$ cat src/rtl/int_sequencer.sv
// int_sequencer: interrupt entry (drain, push PC/flags, vector fetch) and RTI return (pop flags/PC); optional INT_MASK_EN adds an interrupt enable.
// Latency: Int edge -> PcLoad 6 cycles, RtiReq -> PcLoad 3 cycles, with zero-wait memory and a drained pipe.
// Backpressure: each memory step holds its request stable until MemAck; DRAIN waits on PipeDrained.
module int_sequencer #(
    parameter int          PC_W     = 32,
    parameter logic [15:0] VEC_ADDR = 16'h0002,
    parameter int          FLG_W    = 3
) (
    input  logic             Clk,
    input  logic             Rst,
    input  logic             Int,
    input  logic             RtiReq,
    input  logic             PipeDrained,
    input  logic [PC_W-1:0]  PcIn,
    input  logic [FLG_W-1:0] FlagsIn,
    input  logic [15:0]      SpIn,
    input  logic             MemAck,
    input  logic [15:0]      MemRData,
`ifdef INT_MASK_EN
    input  logic             IntEnSet,
    input  logic             IntEnClr,
    output logic             IntEn,
`endif
    output logic             Busy,
    output logic             FlushIFID,
    output logic             MemReq,
    output logic             MemWe,
    output logic [15:0]      MemAddr,
    output logic [15:0]      MemWData,
    output logic             SpWe,
    output logic [15:0]      SpNext,
    output logic             PcLoad,
    output logic [PC_W-1:0]  PcOut,
    output logic             FlagsLoad,
    output logic [FLG_W-1:0] FlagsOut
);

    typedef enum logic [3:0] {
        S_IDLE,
        S_DRAIN,
        S_PUSH_HI,
        S_PUSH_LO,
        S_PUSH_FLG,
        S_VEC_RD,
        S_POP_FLG,
        S_POP_LO,
        S_POP_HI
    } state_t;

    state_t           state;
    state_t           state_nxt;
    logic             int_q;
    logic             pending;
    logic             svc_ok;
    logic             take;
    logic             pop_hi_ack;
    logic [PC_W-1:0]  pc_q;
    logic [FLG_W-1:0] flg_q;
    logic [15:0]      lo_q;
    logic [15:0]      hi_word;
    logic [15:0]      flg_word;

    assign take       = (state == S_IDLE) && !RtiReq && pending && svc_ok;
    assign pop_hi_ack = (state == S_POP_HI) && MemAck;

`ifdef INT_MASK_EN
    always_ff @(posedge Clk) begin
        if (Rst) begin
            IntEn <= 1'b1;
        end else if (IntEnSet) begin
            IntEn <= 1'b1;
        end else if (IntEnClr || take) begin
            IntEn <= 1'b0;
        end else if (pop_hi_ack) begin
            IntEn <= 1'b1;
        end
    end
    assign svc_ok = IntEn;
`else
    assign svc_ok = 1'b1;
`endif

    // A new edge in the same cycle the old request is taken stays latched.
    always_ff @(posedge Clk) begin
        if (Rst) begin
            int_q   <= 1'b0;
            pending <= 1'b0;
        end else begin
            int_q   <= Int;
            pending <= (pending && !take) || (Int && !int_q);
        end
    end

    always_ff @(posedge Clk) begin
        if (Rst) begin
            pc_q  <= '0;
            flg_q <= '0;
            lo_q  <= '0;
        end else begin
            if (state == S_DRAIN && PipeDrained) begin
                pc_q  <= PcIn;
                flg_q <= FlagsIn;
            end
            if (state == S_POP_FLG && MemAck) begin
                flg_q <= MemRData[FLG_W-1:0];
            end
            if (state == S_POP_LO && MemAck) begin
                lo_q <= MemRData;
            end
        end
    end

    always_ff @(posedge Clk) begin
        if (Rst) begin
            state <= S_IDLE;
        end else begin
            state <= state_nxt;
        end
    end

    always_comb begin
        state_nxt = state;
        case (state)
            S_IDLE: begin
                if (RtiReq) begin
                    state_nxt = S_POP_FLG;
                end else if (pending && svc_ok) begin
                    state_nxt = S_DRAIN;
                end
            end
            S_DRAIN:    if (PipeDrained) state_nxt = S_PUSH_HI;
            S_PUSH_HI:  if (MemAck)      state_nxt = S_PUSH_LO;
            S_PUSH_LO:  if (MemAck)      state_nxt = S_PUSH_FLG;
            S_PUSH_FLG: if (MemAck)      state_nxt = S_VEC_RD;
            S_VEC_RD:   if (MemAck)      state_nxt = S_IDLE;
            S_POP_FLG:  if (MemAck)      state_nxt = S_POP_LO;
            S_POP_LO:   if (MemAck)      state_nxt = S_POP_HI;
            S_POP_HI:   if (MemAck)      state_nxt = S_IDLE;
            default:                     state_nxt = S_IDLE;
        endcase
    end

    always_comb begin
        hi_word              = '0;
        hi_word[PC_W-17:0]   = pc_q[PC_W-1:16];
        flg_word             = '0;
        flg_word[FLG_W-1:0]  = flg_q;
    end

    always_comb begin
        Busy      = (state != S_IDLE);
        FlushIFID = 1'b0;
        MemReq    = 1'b0;
        MemWe     = 1'b0;
        MemAddr   = '0;
        MemWData  = '0;
        SpWe      = 1'b0;
        SpNext    = '0;
        PcLoad    = 1'b0;
        PcOut     = '0;
        FlagsLoad = 1'b0;
        FlagsOut  = '0;
        case (state)
            S_IDLE: FlushIFID = take;
            S_PUSH_HI, S_PUSH_LO, S_PUSH_FLG: begin
                MemReq  = 1'b1;
                MemWe   = 1'b1;
                MemAddr = SpIn;
                if (state == S_PUSH_HI) begin
                    MemWData = hi_word;
                end else if (state == S_PUSH_LO) begin
                    MemWData = pc_q[15:0];
                end else begin
                    MemWData = flg_word;
                end
                if (MemAck) begin
                    SpWe   = 1'b1;
                    SpNext = SpIn - 16'd1;
                end
            end
            S_VEC_RD: begin
                MemReq  = 1'b1;
                MemAddr = VEC_ADDR;
                if (MemAck) begin
                    PcLoad      = 1'b1;
                    PcOut[15:0] = MemRData;
                end
            end
            S_POP_FLG, S_POP_LO, S_POP_HI: begin
                MemReq  = 1'b1;
                MemAddr = SpIn + 16'd1;
                if (MemAck) begin
                    SpWe   = 1'b1;
                    SpNext = SpIn + 16'd1;
                end
                // Final pop restores PC and flags together.
                if (pop_hi_ack) begin
                    PcLoad    = 1'b1;
                    PcOut     = {MemRData[PC_W-17:0], lo_q};
                    FlagsLoad = 1'b1;
                    FlagsOut  = flg_q;
                end
            end
            default: ;
        endcase
    end

endmodule

$ cat config.mk
export PLATFORM = ihp-sg13g2
export DESIGN_NAME = int_sequencer
export DESIGN_NICKNAME = d
export VERILOG_FILES = /design/src/rtl/int_sequencer.sv
export SDC_FILE = /design/constraint.sdc
export NUM_CORES = 1
export LEC_CHECK = 0
export BUFFER_PORTS_ARGS = -buffer_cell sg13g2_buf_2
export CORE_ASPECT_RATIO = 1.1
export CORE_MARGIN = 25
export CORE_UTILIZATION = 57
export DETAILED_ROUTE_END_ITERATION = 10
export GPL_TIMING_DRIVEN = 0
export PLACE_DENSITY = 0.88
export SLEW_MARGIN = 15
export SYNTH_ARGS = -nofsm -noshare
export SYNTH_HDL_FRONTEND = slang
export SYNTH_SLANG_ARGS = --single-unit
$ cat constraint.sdc
create_clock -name Clk -period 3.89 [get_ports Clk]
set_clock_uncertainty 0.1 [all_clocks]
set_input_delay 0 -clock Clk [delete_from_list [all_inputs] [get_ports Clk]]
set_output_delay 0 -clock Clk [all_outputs]
set_load 0.01 [all_outputs]
Word level (Yosys, flattened, before mapping):

Index checks and enable logic that the tools add are counted.

* register bits after elaboration: 57
* bits in latches: 0
* bits in writable memories: 0
* memory bits (read-only): 0
* output and inout port bits: 90
* logic and storage cells: 78
* memories: 0

* add/sub/neg operators: 2
* $mul: 0
* divide/modulo/power cells: 0
* order comparisons: 0
* equality and inequality tests: 16
* shifts and indexed selects: 0
* mux-type cells: 33
* bitwise gates (word level): 0
* reduce and logical (&&, ||, !) cells: 21

Operators by type and width (number)
* two-way mux 16 bit: 7
* case mux 16 bit (2 select lines): 2
* case mux 16 bit (3 select lines): 1
* two-way mux 4 bit: 9
* two-way mux 32 bit: 1
* case mux 4 bit (8 select lines): 1
* adder 16 x 1 -> 16 bit, second input constant: 1
* == test 4 x 3 -> 1 bit, second input constant: 4
* subtractor 16 x 1 -> 16 bit, second input constant: 1
* two-way mux 3 bit: 4
* != test 2 bit, second input constant: 6
* == test 4 x 2 -> 1 bit, second input constant: 2
* logical AND 1 bit: 8
* AND reduction 8 bit: 1
* two-way mux 1 bit: 7
* OR reduction 7 bit: 1
* OR reduction 3 bit: 2
* OR reduction 6 bit: 1
* == test 4 x 1 -> 1 bit, second input constant: 1
* == test 4 bit, second input constant: 1
* zero test 4 bit: 1
* nonzero test 4 bit: 1
* zero test 1 bit: 3
* != test 3 bit, second input constant: 1
* other kinds (5): 5

Depth between registers and ports, before layout:

Gate-level depths: netlist of run 1.

* word-level depth: 6
* depth in mapped cells: 9
* depth with buffers taken out: 5

Least setup slack after synthesis of run 1:

Ideal clock, no wire load.

* path kind: reg2reg
* from: reg state[1]
* to: reg state[1]
* setup time: 0.122 ns
* arrival time: 1.048 ns
* data required time: 3.668 ns
* slack: 2.620 ns
* stages on the path, launching flop included: 8
* path buffers: 2
* clock period less this slack: 1.270 ns
* cells stage by stage: dfrbpq_1 -> buf_2 -> nor2_2 -> mux2_1 -> a221oi_1 -> buf_1 -> mux2_1 -> nor2_1

* longest elaborated chain between the ends: 4
* elaborated cells on any way between the ends: 20

Ends and longest elaborated chain
* start, declared: RTL line 50 `state_t state;`
* start signal, assigned: RTL line 117 `state <= state_nxt;`
* == test 4 bit or == test 4 x 3 -> 1 bit (tied branches): RTL line 123 `case (state)`
* OR reduction 2 bit (no source line)
* != test 2 x 1 -> 1 bit (no source line)
* AND reduction 8 bit (no source line)

Parallel ways exist; a longest one is shown, timed or not.
A chain may end at the register's enable or synchronous reset.

Worst setup path after layout of run 1:

* from: reg state[0]
* to: out SpNext[11]

* longest elaborated chain between the ends: 3
* elaborated cells on any way between the ends: 9

Ends and longest elaborated chain
* == test 4 bit, or another cell as far along: RTL line 163 `case (state)`
* OR reduction 3 bit: RTL line 163
* case mux 16 bit (2 select lines) (*): RTL line 163
* end, declared: RTL line 31 `output logic [15:0] SpNext,`

Mark *: on every way between the ends. The rest lies on a longest branch, timed or not.

==> summary.txt, run 1 <==
GRT Total Usage -> 0.1394
final period utilization -> 0.5837
Top Layer Used -> Metal5
CTS Buf Count -> 17
Via density -> 6.535
largest net degree at the start of global routing -> 17
initial core utilization -> 0.5822
Die Ht -> 173.0 µm
Power, Total -> 2.378 mW
sequential share of the synthesized area -> 0.3561
CTS tree -> done
global route overflow -> 0
Inst Count DP -> 881
DP HPWL -> 19120 µm
port bufs -> 149
Final Hold Viols -> 0
Syn Inst Count -> 626
relative slew slack -> 0.8786
final WL -> 28890 µm
worst skew pair latency -> 0.33 ns
Tmin final -> 2.270 ns
Metal2 WL -> 13890 µm
Clk pin slew, worst setup/hold paths -> 0.03 ns
Metal3 WL post-DR -> 11440 µm
ANT cells -> 0
final non-filler cell total -> 965
crit path max fanout -> 8
status -> finished with violations
CTS sink cnt -> 57
Hold Path Class -> input pin to flop
tap cells -> 0
initial antenna violation count -> 0
Crit Path Category -> flop to output pin
Worst Max-Slew Pin Slew -> 0.3045 ns
violated checks -> max-fanout violations
syn_area_per_cell -> 12.53 µm²
IO Count -> 163
Sum Neg Setup Slack -> 0 ns
max-cap viol count -> 0
commonest cells after routing, fill and taps aside -> 173 x buf_2, 120 x nand2_1, 98 x a21oi_1, 83 x buf_1, 60 x dlygate4sd3_1
DRC errors left -> 0
CP arrival -> 2.17 ns
die area -> 28000 µm²
max-slew violation count -> 0
num rows -> 32
RSZ-0062 raised after global routing -> no
DRT Pass-1 Iters -> 5
main flop type after synthesis -> dfrbpq_1
# H-tree levels -> 4
Metal4 wire length -> 3533 µm
placer congestion estimate -> 0.5937
final setup violation count -> 0
leakage -> 229.8 nW
P per Cell Area -> 209.1 nW/µm²
wire length per cell -> 29.94 µm
Max Clock Freq -> 440.4 MHz
worst hold slack -> 0.07238 ns
Worst setup SP type -> flop
area of the mapped netlist -> 7842 µm²
maximum vdd drop -> 4139 µV
Die X -> 161.8 µm
first-pass GRT wire length -> 44050 µm
remaining antenna violation count -> 0
WP data required -> 3.79 ns
vias -> 6306
fraction of layout cells with a size suffix above 1 -> 0.2083
Clock Path Buffers -> 2
Yosys cell types -> 35
commonest non-fill, non-tap cell in the layout -> buf_2
post-CTS setup buffer count -> 0
yosys warns -> 1
vias in the first global route -> 5963
CTS root buf -> buf_4
CP Capture Type -> output pin
synthesis-stage register bit count -> 57
synthesis-to-layout area growth -> 45.03%
pins over their fanout limit -> 1
# nets final -> 1033
Starting DRT DRC Count -> 751
Core Region -> 13470 µm²
-- per-layer routing --
metal | vias up | global-route usage
Metal3 | 560 | 0.1902
Metal2 | 2970 | 0.3721
Metal5 | - | 0
Metal4 | 8 | 0.01649
Metal1 | 2768 | -
-- synth_stat cells (all sizes together) (9+ instances only) --
library cell    n  area share
nand2         120        0.11
a21oi          98        0.11
buf            62       0.073
nor2           59       0.056
dfrbpq         57        0.36
inv            32       0.022
o21ai          28       0.032
nor2b          26       0.030
and2           25       0.029
a22oi          21       0.029
nor3           17       0.020
nand3          12       0.014
a221oi         10       0.019
nor4            9       0.014
-- worst max-delay path, stage by stage, from the launching register on --
cell	delay (ns)
dfrbpq_1	0.17
buf_2	0.07
buf_1	0.14
nor2b_1	0.18
a22oi_1	0.13
buf_1	0.15
inv_2	0.07
buf_1	0.19
buf_2	0.15
buf_1	0.20
nand2_1	0.09
a221oi_1	0.17
buf_2	0.14
-- sequential cells by signal (all words and copies together) (netlist names) --
| name | count |
|---|---|
| int_q | 1 |
| state | 4 |
| pending | 1 |
| pc_q | 32 |
| flg_q | 3 |
| lo_q | 16 |
-- per-stage QoR --
step,cell area [µm²],util,setup slack (ns)
floorplan,8248,-,2.620
global placement,9600,0.7127,2.498
detailed placement,9963,0.7396,2.093
CTS,11370,0.8443,1.729
global route,11370,0.8443,1.477
finish,11370,0.8443,1.620
-- path summary, 6_finish.rpt --
path / from / end / slack, ns / cells after the start
setup / recovery: state[0]$_SDFFE_PP0P_ / SpNext[11] / 1.62 / 12
hold / removal: PipeDrained / pc_q[16]$_SDFFE_PP0P_ / 0.07 / 6
setup reg to reg: state[1]$_SDFFE_PP0P_ / flg_q[0]$_SDFFE_PP0P_ / 1.87 / 11
hold reg to reg: pc_q[20]$_SDFFE_PP0P_ / pc_q[20]$_SDFFE_PP0P_ / 0.20 / 2
-- kinds of logic after synthesis --
family          share of synthesized area
simple gates                       0.3258
xor+xnor                         0.007405
flops                              0.3561
buf+inv                           0.09510
compound gates                     0.1982
mux                               0.01643
other cells                     0.0009256
-- final cells by class --
| cell class | instances | area [µm²] |
|---|---|---|
| Sequential cell | 57 | 2792 |
| Buffer | 62 | 569.7 |
| Inverter | 32 | 176.0 |
| Tie cell | 57 | 413.7 |
| Clock buffer | 17 | 391.9 |
| Fill cell | 477 | 2097 |
| Multi-Input combinational cell | 474 | 4296 |
| Clock inverter | 7 | 38.10 |
| Timing Repair Buffer | 259 | 2694 |
-- power by group --
part	switching, mW	total (mW)	internal (mW)
Clock	0.196	0.511	0.315
Combinational	0.578	0.955	0.378
Sequential	0.0268	0.911	0.884
-- what timing repair did --
item,CTS,global route
hold buffers,60,0
resized for setup,0,0
hold endpoints to repair,57,0
Power figures use the tool's default switching activity.
==> inputs of run 2 (changes only) <==
--- a/config.mk
+++ b/config.mk
@@ -5,13 +5,14 @@
 export SDC_FILE = /design/constraint.sdc
 export NUM_CORES = 1
 export LEC_CHECK = 0
+export ABC_AREA = 1
 export BUFFER_PORTS_ARGS = -buffer_cell sg13g2_buf_2
 export CORE_ASPECT_RATIO = 1.1
 export CORE_MARGIN = 25
-export CORE_UTILIZATION = 57
+export CORE_UTILIZATION = 51
 export DETAILED_ROUTE_END_ITERATION = 10
 export GPL_TIMING_DRIVEN = 0
-export PLACE_DENSITY = 0.88
+export PLACE_DENSITY = 0.83
 export SLEW_MARGIN = 15
 export SYNTH_ARGS = -nofsm -noshare
 export SYNTH_HDL_FRONTEND = slang
==> constraint.sdc (replaced) <==
create_clock -name Clk -period 2.3 [get_ports Clk]
set_clock_uncertainty 0.1 [all_clocks]
set_input_delay 0 -clock Clk [delete_from_list [all_inputs] [get_ports Clk]]
set_output_delay 0 -clock Clk [all_outputs]
set_load 0.01 [all_outputs]
==> run 2 against run 1 <==
The run still ends with max-fanout violations unresolved. Clock-buffer cell count unchanged. Synthesized cell count down 15%. First-iteration DRC count down 34%. Critical path depth up 1. Largest power group is now sequential cells. Worst hold slack better by 0.014 ns.
==> summary.txt, run 2 <==
status -> finished with violations
violated checks -> max-fanout violations
synthesis-stage register bit count -> 57
FF-to-FF Start -> state[3]$_SDFFE_PP0P_
Final Hold Viols -> 0
Via density -> 5.639
Clk pin slew, worst setup/hold paths -> 0.03 ns
worst hold slack -> 0.08595 ns
synthesis-to-layout area growth -> 52.50%
leakage -> 238.3 nW
worst skew pair latency -> 0.33 ns
max FFs per register -> 32
placer congestion estimate -> 0.5852
sequential share of the synthesized area -> 0.4167
port bufs -> 162
CTS root buf -> buf_4
DRC errors left -> 0
tap cells -> 0
post-CTS setup buffer count -> 0
final period utilization -> 0.9247
Hold Path Class -> input pin to flop
wire length per cell -> 25.72 µm
num rows -> 31
area leader, netlist -> dfrbpq_1
CP arrival -> 2.03 ns
Metal2 WL -> 11450 µm
relative slew slack -> 0.8496
WP data required -> 2.20 ns
share of the synthesized area in the top cell type -> 0.4167
GRT Total Usage -> 0.1105
Crit Path Category -> flop to output pin
final WL -> 22300 µm
RSZ-0062 raised after global routing -> no
# nets final -> 935
yosys warns -> 1
Worst Max-Slew Pin Slew -> 0.3771 ns
syn_area_per_cell -> 12.52 µm²
initial antenna violation count -> 0
largest net degree at the start of global routing -> 17
main flop type after synthesis -> dfrbpq_1
top cells by area, synth -> dfrbpq_1 42%, o21ai_1 15%, a21oi_1 10%, inv_1 7.4%, nand2_1 6.8%
Top Layer Used -> Metal4
Max Clock Freq -> 470.2 MHz
Syn Inst Count -> 535
Metal4 wire length -> 1844 µm
biggest regs -> pc_q: 32 flops, lo_q: 16 flops, state: 4 flops
DP HPWL -> 16590 µm
Tmin final -> 2.127 ns
die area -> 27110 µm²
commonest non-fill, non-tap cell in the layout -> buf_2
Clock Path Buffers -> 2
R2R cell count -> 14
CTS sink cnt -> 57
ANT cells -> 0
Yosys cell types -> 24
area of the mapped netlist -> 6701 µm²
global route overflow -> 0
max-slew violation count -> 0
pins over their fanout limit -> 1
vias in the first global route -> 4795
Core Region -> 12710 µm²
most frequent cell after synthesis -> o21ai_1
Hold EP -> int_q$_SDFF_PP0_
commonest cells after routing, fill and taps aside -> 165 x buf_2, 108 x o21ai_1, 98 x inv_1, 75 x a21oi_1, 63 x nand2_1
Metal3 WL post-DR -> 9003 µm
hold depth -> 3
fraction of layout cells with a size suffix above 1 -> 0.2261
Worst R2R Setup Slack -> 0.24 ns
CP Capture Type -> output pin
Storage cell area -> 2792 µm²
CTS Buf Count -> 17
initial core utilization -> 0.5271
maximum vdd drop -> 5114 µV
vias -> 4889
Hold Crit Start -> Rst
CTS tree -> done
P per Cell Area -> 341.4 nW/µm²
Biggest register -> pc_q
Die X -> 159.3 µm
remaining antenna violation count -> 0
crit path max fanout -> 8
max-cap viol count -> 0
Worst setup SP type -> flop
Sum Neg Setup Slack -> 0 ns
DRT Pass-1 Iters -> 4
RR Endpoint -> state[1]$_SDFFE_PP0P_
IO Count -> 163
top cells by count, synth -> 108 x o21ai_1, 91 x inv_1, 75 x a21oi_1
Starting DRT DRC Count -> 495
fillers -> 533
Die Ht -> 170.2 µm
first-pass GRT wire length -> 33720 µm
area occupied by multi-input gates -> 3166 µm²
# H-tree levels -> 4
final setup violation count -> 0
==> run 2: changes by cell type in the layout (fill, tap and decap cells not counted), moves of 8 or more <==
cell / before / now
and2_1: 25 / 3
buf_2: 173 / 165
nor2_1: 55 / 28
a21oi_1: 98 / 75
nand2_1: 120 / 63
o21ai_1: 28 / 108
nor3_1: 17 / 3
nor4_1: 8 / 0
inv_1: 38 / 98
a22oi_1: 21 / 2
buf_1: 83 / 56
==> run 2: where the power goes <==
| group | internal, mW | switching, mW |
|---|---|---|
| clock network | 0.532 | 0.305 |
| logic | 0.432 | 0.633 |
| registers | 1.54 | 0.0443 |
| total | 2.51 | 0.983 |
==> run 2: area by class of cell <==
type,instances,share of cell area
flip-flops and latches,57,0.2733
inverters,94,0.05060
plain buffers,30,0.02131
repair buffers,252,0.2624
clock inverters,7,0.003729
clock buffers,17,0.03835
tie cells,57,0.04048
multi-input cells,353,0.3098
==> run 2: critical path, stage by stage, from the launching register on <==
cell,delay [ns]
dfrbpq_1,0.20
nor2_1,0.13
nand2_1,0.11
inv_1,0.10
a21oi_1,0.05
buf_1,0.09
buf_2,0.13
inv_2,0.06
buf_2,0.15
buf_1,0.14
buf_2,0.16
o21ai_1,0.08
a221oi_1,0.15
buf_2,0.15
==> run 2: how the worst max path moves through the flow <==
stage / start / end / slack [ns] / cells past startpoint
after CTS: state[3]$_SDFFE_PP0P_ / MemWData[2] / 0.01 / 13
after global placement: SpIn[0] / SpNext[14] / 0.61 / 12
final: state[3]$_SDFFE_PP0P_ / MemWData[1] / 0.17 / 13
after floorplan: state[3]$_SDFFE_PP0P_ / state[0]$_SDFFE_PP0P_ / 0.85 / 13
after detailed placement: state[3]$_SDFFE_PP0P_ / MemWData[2] / 0.38 / 13
after global routing: state[3]$_SDFFE_PP0P_ / state[1]$_SDFFE_PP0P_ / 0.02 / 14
==> run 2: timing repair <==
action / in CTS / in global routing
resized for setup: 0 / 3
hold endpoints to repair: 57 / 0
hold buffers: 61 / 0
endpoints found under the setup margin: 0 / 8
==> run 2: cells by family after synthesis <==
logic type	share of synthesized area
AO/OA/AOI/OAI	0.2700
XOR/XNOR	0.006499
buffers and inverters	0.1097
flip-flops	0.4167
other	0.001083
AND/OR/NAND/NOR	0.1960
==> run 2: metal layers <==
metal   up-vias  GRT usage
Metal2     2200     0.2946
Metal3      276     0.1545
Metal4        0    0.01244
Metal5        -          0
Metal1     2413          -
==> run 2: through the flow <==
| step | instance area (µm²) | util | worst slack (ns) | instances | total power, mW |
|---|---|---|---|---|---|
| 2_1_floorplan | 7107 | - | 0.8491 | 591 | 2.101 |
| 3_3_place_gp | 8577 | 0.6747 | 0.6065 | 753 | 2.470 |
| 3_5_place_dp | 8787 | 0.6913 | 0.3802 | 782 | 2.540 |
| 4_1_cts | 10210 | 0.8035 | 0.01142 | 867 | 3.459 |
| 5_1_grt | 10220 | 0.8039 | 0.02457 | 867 | 3.655 |
| 6_report | 10220 | 0.8039 | 0.1732 | 867 | 3.489 |
==> inputs of run 3 (changes only) <==
--- a/config.mk
+++ b/config.mk
@@ -5,15 +5,15 @@
 export SDC_FILE = /design/constraint.sdc
 export NUM_CORES = 1
 export LEC_CHECK = 0
-export ABC_AREA = 1
+export ABC_AREA = 0
 export BUFFER_PORTS_ARGS = -buffer_cell sg13g2_buf_2
 export CORE_ASPECT_RATIO = 1.1
 export CORE_MARGIN = 25
-export CORE_UTILIZATION = 51
+export CORE_UTILIZATION = 53
 export DETAILED_ROUTE_END_ITERATION = 10
 export GPL_TIMING_DRIVEN = 0
 export PLACE_DENSITY = 0.83
-export SLEW_MARGIN = 15
+export SLEW_MARGIN = 30
 export SYNTH_ARGS = -nofsm -noshare
 export SYNTH_HDL_FRONTEND = slang
 export SYNTH_SLANG_ARGS = --single-unit
==> run 3 against run 2 <==
The run still ends with max-fanout violations unresolved. Clock power about the same. Worst hold slack worse by 0.046 ns. Global-route usage up 0.29 points. Cell area up 11%. Worst setup slack better by 0.020 ns. Largest cell class unchanged.
==> summary.txt, run 3 (synthesis gave the netlist of run 1 again) <==
sequential share of power -> 0.391
vias -> 5726
maximum vdd drop -> 4427 µV
placed cell areas -> 9963 µm²
Hold Path Class -> input pin to flop
DP HPWL -> 19280 µm
biggest regs -> pc_q: 32 flops, lo_q: 16 flops, state: 4 flops
DRC errors left -> 0
initial antenna violation count -> 0
final non-filler cell total -> 963
# nets final -> 1031
final period utilization -> 0.9161
post-CTS setup buffer count -> 0
num rows -> 33
Clock Power Share -> 0.214
Gate power share -> 0.395
CTS tree -> done
relative slew slack -> 0.8710
tap cells -> 0
die area -> 29470 µm²
largest net degree at the start of global routing -> 17
pins over their fanout limit -> 1
Inst Count DP -> 881
commonest non-fill, non-tap cell in the layout -> buf_2
worst skew pair latency -> 0.33 ns
Starting DRT DRC Count -> 541
crit path max fanout -> 8
Worst setup SP type -> flop
Tmin final -> 2.107 ns
sw frac -> 0.3229
Biggest register -> pc_q
Clock Path Buffers -> 2
CTS sink cnt -> 57
final setup violation count -> 0
Psw -> 1.268 mW
Sum Neg Setup Slack -> 0 ns
CP arrival -> 2.01 ns
ANT cells -> 0
CTS root buf -> buf_4
global route overflow -> 0
final WL -> 25430 µm
Via density -> 5.946
Die Ht -> 177.6 µm
Power, Total -> 3.927 mW
WP data required -> 2.20 ns
Post-Layout Inst Area -> 11350 µm²
Cell Int Power -> 2.659 mW
IO Count -> 163
synthesis-to-layout area growth -> 44.70%
commonest cells after routing, fill and taps aside -> 175 x buf_2, 119 x nand2_1, 98 x a21oi_1, 81 x buf_1, 58 x dlygate4sd3_1
Worst Max-Slew Pin Slew -> 0.3235 ns
initial core utilization -> 0.5457
fraction of layout cells with a size suffix above 1 -> 0.2118
max-slew violation count -> 0
final worst setup slack -> 0.1929 ns
Clk pin slew, worst setup/hold paths -> 0.03 ns
max FFs per register -> 32
pre-CTS setup slack -> 0.4860 ns
Max Clock Freq -> 474.6 MHz
Die X -> 166.0 µm
P per Cell Area -> 346.1 nW/µm²
# H-tree levels -> 4
placer congestion estimate -> 0.5936
wire length per cell -> 26.41 µm
violated checks -> max-fanout violations
leakage -> 273.5 nW
CP Capture Type -> output pin
RSZ-0062 raised after global routing -> no
DRT Pass-1 Iters -> 5
Core Region -> 14370 µm²
vias in the first global route -> 5460
GRT Total Usage -> 0.1134
port bufs -> 149
status -> finished with violations
max-cap viol count -> 0
CTS Buf Count -> 17
remaining antenna violation count -> 0
Final Hold Viols -> 0
first-pass GRT wire length -> 38360 µm
Crit Path Category -> flop to output pin
run 3: layout make-up:
type / instances / area [µm²]
fill: 634 / 3023
tie: 57 / 413.7
buffer: 62 / 569.7
clock inverter: 7 / 38.10
timing repair buffer: 257 / 2665
clock buffer: 17 / 391.9
sequential: 57 / 2792
inverter: 32 / 176.0
multi-input combinational: 474 / 4300
run 3: worst paths after layout:
check	cells past startpoint	from	slack (ns)	to
worst max-delay path	11	state[0]$_SDFFE_PP0P_	0.19	MemWData[14]
worst min-delay path	5	MemAck	0.04	lo_q[11]$_SDFFE_PP0P_
worst max register to register	10	state[1]$_SDFFE_PP0P_	0.27	flg_q[2]$_SDFFE_PP0P_
worst min register to register	2	pc_q[23]$_SDFFE_PP0P_	0.20	pc_q[23]$_SDFFE_PP0P_
run 3: per-stage QoR:
stage                     hold slack [ns]  utilization
final                             0.03968       0.7896
after detailed placement          0.05896       0.6933
after global placement            0.06406       0.6681
after global routing              0.06904       0.7896
after floorplan                  -0.03061            -
after CTS                         0.03144       0.7891
run 3: power by group through the flow:
stage | Clock, mW | Combinational, mW | Sequential [mW]
after global routing | 0.892 | 1.69 | 1.54
after floorplan | 0 | 0.871 | 1.53
final | 0.840 | 1.55 | 1.53
after detailed placement | 0 | 1.44 | 1.55
after CTS | 0.852 | 1.52 | 1.53
after global placement | 0 | 1.32 | 1.54
run 3: metal layers:
layer | track usage | wire [µm] | vias up
Metal3 | 0.1611 | 10390 | 363
Metal2 | 0.3039 | 13020 | 2602
Metal1 | - | - | 2758
Metal5 | 0 | 14 | -
Metal4 | 0.007994 | 2004 | 3
run 3: repair_timing:
| item | in CTS | in global routing |
|---|---|---|
| hold buffers | 58 | 0 |
| hold endpoints to repair | 57 | 0 |
| setup endpoints to repair | 0 | 28 |
| resized for setup | 0 | 3 |
run 3: critical path: stages, from the launching register on:
cell and delay (ns):
dfrbpq_1 0.17, buf_2 0.07, buf_1 0.15, buf_1 0.13
buf_1 0.16, buf_1 0.14, buf_1 0.20, buf_1 0.15
buf_1 0.20, a21oi_1 0.12, nor2_1 0.08, buf_2 0.10
